**src/rtl/sar_adc_ctrl.sv**
```systemverilog
// Successive-approximation ADC controller: soc/eoc handshake toward the sample
// consumer, MSB-first binary search over an external 8-bit DAC and comparator.
module sar_adc_ctrl #(
  parameter int SETTLE = 2
) (
  input  logic       clock,
  input  logic       reset,
  input  logic       soc,
  input  logic       cmp,
  output logic       eoc,
  output logic [7:0] x,
  output logic [7:0] dac
);

  localparam int CNT_W = (SETTLE > 1) ? $clog2(SETTLE) : 1;
  localparam logic [CNT_W-1:0] CNT_RELOAD = CNT_W'(SETTLE - 1);

  typedef enum logic [1:0] {
    IDLE,
    ACK,
    CONV
  } state_e;

  state_e           state_q, state_d;
  logic             eoc_q, eoc_d;
  logic [7:0]       x_q, x_d;
  logic [7:0]       dac_q, dac_d;
  logic [2:0]       k_q, k_d;
  logic [CNT_W-1:0] cnt_q, cnt_d;
  logic [7:0]       kept;

  // NOTE: state registers use non-blocking assignments so every flop samples
  // the pre-edge values; blocking here would create order-dependent races.
  always_ff @(posedge clock) begin
    if (reset) begin
      state_q <= IDLE;
      eoc_q   <= 1'b1;
      x_q     <= 8'h00;
      dac_q   <= 8'h00;
      k_q     <= 3'd7;
      cnt_q   <= '0;
    end else begin
      state_q <= state_d;
      eoc_q   <= eoc_d;
      x_q     <= x_d;
      dac_q   <= dac_d;
      k_q     <= k_d;
      cnt_q   <= cnt_d;
    end
  end

  // NOTE: every signal is given its hold value before the case statement, so
  // no path leaves a variable unassigned and no latch is inferred.
  always_comb begin
    state_d = state_q;
    eoc_d   = eoc_q;
    x_d     = x_q;
    dac_d   = dac_q;
    k_d     = k_q;
    cnt_d   = cnt_q;
    kept       = dac_q;
    kept[k_q]  = cmp;

    unique case (state_q)
      IDLE: begin
        if (soc) begin
          eoc_d   = 1'b0;
          state_d = ACK;
        end
      end
      ACK: begin
        // The consumer must drop soc before the search begins.
        if (!soc) begin
          dac_d   = 8'h80;
          k_d     = 3'd7;
          cnt_d   = CNT_RELOAD;
          state_d = CONV;
        end
      end
      CONV: begin
        if (cnt_q != '0) begin
          cnt_d = cnt_q - CNT_W'(1);
        end else if (k_q != 3'd0) begin
          dac_d            = kept;
          dac_d[k_q - 3'd1] = 1'b1;
          k_d              = k_q - 3'd1;
          cnt_d            = CNT_RELOAD;
        end else begin
          // Result and DAC are committed together with eoc on the last decision.
          x_d     = kept;
          dac_d   = kept;
          eoc_d   = 1'b1;
          state_d = IDLE;
        end
      end
      default: state_d = IDLE;
    endcase
  end

  assign eoc = eoc_q;
  assign x   = x_q;
  assign dac = dac_q;

endmodule

```
**config.mk**
```make
export PLATFORM = asap7
export DESIGN_NAME = sar_adc_ctrl
export DESIGN_NICKNAME = d
export VERILOG_FILES = /design/src/rtl/sar_adc_ctrl.sv
export SDC_FILE = /design/constraint.sdc
export NUM_CORES = 1
export LEC_CHECK = 0
export ABC_AREA = 1
export BUFFER_PORTS_ARGS = -buffer_cell BUFx2_ASAP7_75t_R
export CAP_MARGIN = 20
export CORE_ASPECT_RATIO = 2
export CORE_MARGIN = 2
export CORE_UTILIZATION = 52
export CORNER = BC
export CTS_CLUSTER_DIAMETER = 50
export DETAILED_ROUTE_END_ITERATION = 8
export PLACE_DENSITY = 0.8
export SETUP_SLACK_MARGIN = 40.0
export SYNTH_ARGS = -nofsm -noshare
export SYNTH_HDL_FRONTEND = slang
export SYNTH_SLANG_ARGS = --single-unit
```
**constraint.sdc**
```tcl
# times in ps, capacitances in fF
create_clock -name clock -period 160 [get_ports clock]
set_input_delay 16 -clock clock [delete_from_list [all_inputs] [get_ports clock]]
set_output_delay 16 -clock clock [all_outputs]
set_load 2 [all_outputs]
```
==> impl_metrics.yaml <==
critical_path:
  r2r-start: "k_q[0]$_SDFFE_PP1P_"
  cp.arrival_ps: 184
  crit_fanout: 6
  r2r_end: "dac[1]$_SDFFE_PP0P_"
  crit_family: "flip-flops"
  worstRegToRegCells: 7
  cp.depth: 7
  cp_cell_sequence: "BUFx3 > INVx4 > NAND3x1 > NOR2x1 > OAI21x1 > NAND2x1 > AOI21x1"
  start_kind: "register"
  endpoint_kind: "register"
  crit_start: "k_q[0]$_SDFFE_PP1P_"
  path_buf_inv: 2
  crit_required_ps: 187
  cp_slowest_cell: "DFFHQNx1"
  slowest_delay_ps: 53
  rrSetupSlack_ps: 3
  worstSetupPathType: "reg -> reg"
synthesis:
  synthXorXnorAreaFrac_pct: 0
  netlist_area_um2: 21.1
  yosysTopAreaCellShare_pct: 31.7
  synthCells: 169
  synth_comb_area_leader: "simple AND/OR/NAND/NOR gates"
  yosysWarnings: 1
  synth_common_cells: "DFFHQNx1 (23), INVx1 (22), NAND2x1 (20)"
  ys_seq_area_share_pct: 31.7
  async_flop_share_pct: 0
  yosysUniqueCellTypes: 28
  synth_area_leader_cell: "DFFHQNx1"
  synth-main-ff-cell: "DFFHQNx1"
  ys_ff_latch: 23
  synthAdderAreaFrac_pct: 0
  synth_area_leaders: "DFFHQNx1 (32%), NAND2x1 (8.3%), AOI21x1 (7.7%), NOR2x1 (6.6%), OAI21x1 (6.6%)"
  synth_most_common_cell: "DFFHQNx1"
  synth_compound_area_share_pct: 22.1
  synth_area_per_cell_um2: 0.125
  synthSimpleGateAreaFrac_pct: 35.1
  synth_nets: 173
floorplan:
  std_cell_rows: 32
  die_area_um2: 111
  initial_core_util_pct: 55.3
  io_pins: 21
  core_area_um2: 38.3
  die_x_um: 8.51
  die_y_um: 13.0
power:
  power_density_mw_per_mm2: 15100
  ir_drop_v: 0.00724
  p_leak_nw: 22.0
hold_path:
  worstHoldPathType: "in -> reg"
  whs_endpoint: "state_q[0]$_SDFFE_PP0P_"
  hold_depth: 3
  min_from: "soc"
routing:
  drt-initial-drc-count: 23
  drcViolationCount: 0
  drtAntennaViolNets: 0
  wl_m2_um: 137
  vias_per_cell: 5.40
  totalWireLength_um: 462
  wl_per_cell_um: 1.58
  drtPass1Iterations: 2
  wl_m3_um: 288
  num_vias: 1582
  wl_m4_um: 22
cts:
  cts_tree: "done"
  h-tree-depth: 1
  cts_buffer_depth: 2
  clk_pin_slew_ps: 29
  insertion_delay_ps: 36
  numCtsBuffers: 3
  clock-sinks: 23
  root_buffer: "BUFx2"
placement:
  placed_area_um2: 24.7
  pre_cts_ws_ps: 0.825
  place.port_buffers: 20
  gp_congestion: 0.510
  place_hpwl_um: 321
grt:
  grt-ovfl-total: 0
  grt_max_degree: 18
  grt_pass1_wl_um: 711
  grt_usage_pct: 5.08
  grt_pass1_vias: 1545
cells_and_area:
  layout-drive-gt1-share_pct: 52.0
  nets: 234
  final_util_pct: 76.6
  area_growth_pct: 38.6
  diodes: 0
  fillerInstances: 201
  fin_area_um2: 29.3
sta:
  fmax_mhz: 6370
  hold_viol: 0
  finalCriticalPeriod_ps: 157
  slew_violations: 0
  setup_viol_count_final: 0
  skew_ps: 3.40
  timing.final.crit_share_pct: 98.1
  setup_ws_ps: 2.98
  maxSlewHeadroom_pct: 84.5
  tightest_slew_ps: 49.5
  rsz0062_at_grt: "yes"
flow_run:
  cap_violations: 0
status:
  status: "completed"
-- report_power, final --
part,internal (mW),total (mW),switching (mW),leakage [nW]
registers,0.224,0.230,0.00665,3.76
clock network,0.0336,0.102,0.0679,0.174
logic,0.0482,0.112,0.0638,18.1
total,0.306,0.444,0.138,22.0
-- worst max path at each step --
| stage | to | slack, ps |
|---|---|---|
| 6_report | dac[1]$_SDFFE_PP0P_ | 3 |
| 5_1_grt | k_q[1]$_SDFFE_PP1P_ | -0.8 |
| 4_1_cts | dac[2]$_SDFFE_PP0P_ | 7 |
| 3_5_place_dp | dac[5]$_SDFFE_PP0P_ | 0.8 |
| 3_3_place_gp | x[7]$_SDFFE_PP0P_ | 5 |
| 2_1_floorplan | x[4]$_SDFFE_PP0P_ | 2 |
-- timing repair --
item                                   in CTS  in global routing
gates resized for setup                    28                 24
pin swaps                                  11                 17
setup buffers                              21                  8
hold buffers                                1                  0
endpoints found under the hold margin       1                  0
cloned                                      1                  1
setup endpoints to repair                  31                 38
-- sequential cells by signal, summed over array words and instances, names as in the netlist --
register / flops
cnt_q: 1
dac: 8
eoc: 1
k_q: 3
state_q: 2
x: 8
-- cell families (layout without fill, tap and decap cells) --
logic type,count (synthesis),after routing
compound gates,42,42
buf+inv,36,95
simple gates,68,69
flops,23,23
-- worst register-to-register path, delay by kind of cell (launching register included) --
kind | cells | stage delay [ps]
buffers and inverters | 2 | 35
DFF | 1 | 53
and+or+nand+nor | 3 | 37
AOI/OAI and AO/OA | 2 | 22
-- layout by cell type (no fill, tap or decap) --
cell type,n
AND3x1,3
AND3x2,1
DFFHQNx1,20
INVx2,10
BUFx4f,1
INVx1,14
NAND3x2,1
NAND3x1,6
BUFx6f,5
AOI211x1,1
DFFHQNx2,3
OR2x2,2
BUFx2,8
NOR2x1,12
OR3x1,1
INVx4,3
OAI21x1,12
INVx5,1
AO21x1,9
AND3x4,1
AND2x4,2
BUFx12f,1
AOI21x1,14
AO221x1,1
NAND2x1,16
NOR3x1,1
AND2x2,2
OA211x2,1
NOR2x2,7
OA21x2,4
BUFx3,52
NAND2x2,14
-- metrics by stage --
stage	instances	setup TNS [ps]	hold WS [ps]	power, mW
final	293	0	1.29	0.444
after detailed placement	257	0	30.7	0.320
after global placement	257	0	30.0	0.319
after floorplan	169	0	16.6	0.308
after CTS	284	0	0.645	0.435
after global routing	293	-1.58	0.0364	0.455
-- metal layers --
metal | vias up | part of all wire, % | GRT usage (%)
M3 | 58 | 62 | 13.1
M7 | - | 0 | 0
M1 | 650 | - | -
M5 | 0 | 3.0 | 1.85
M4 | 15 | 4.8 | 1.11
M2 | 859 | 30 | 7.82
M6 | 0 | 0 | 0
-- final cells by class --
| class | count | area, um^2 | share of cell area [%] |
|---|---|---|---|
| flip-flops and latches | 23 | 6.75 | 23.0 |
| multi-input cells | 111 | 12.9 | 44.0 |
| clock buffers | 4 | 0.292 | 0.995 |
| well taps | 64 | 1.87 | 6.37 |
| repair buffers | 63 | 5.95 | 20.3 |
| inverters | 28 | 1.56 | 5.32 |
Note: power is estimated with default switching activity, not from simulation.
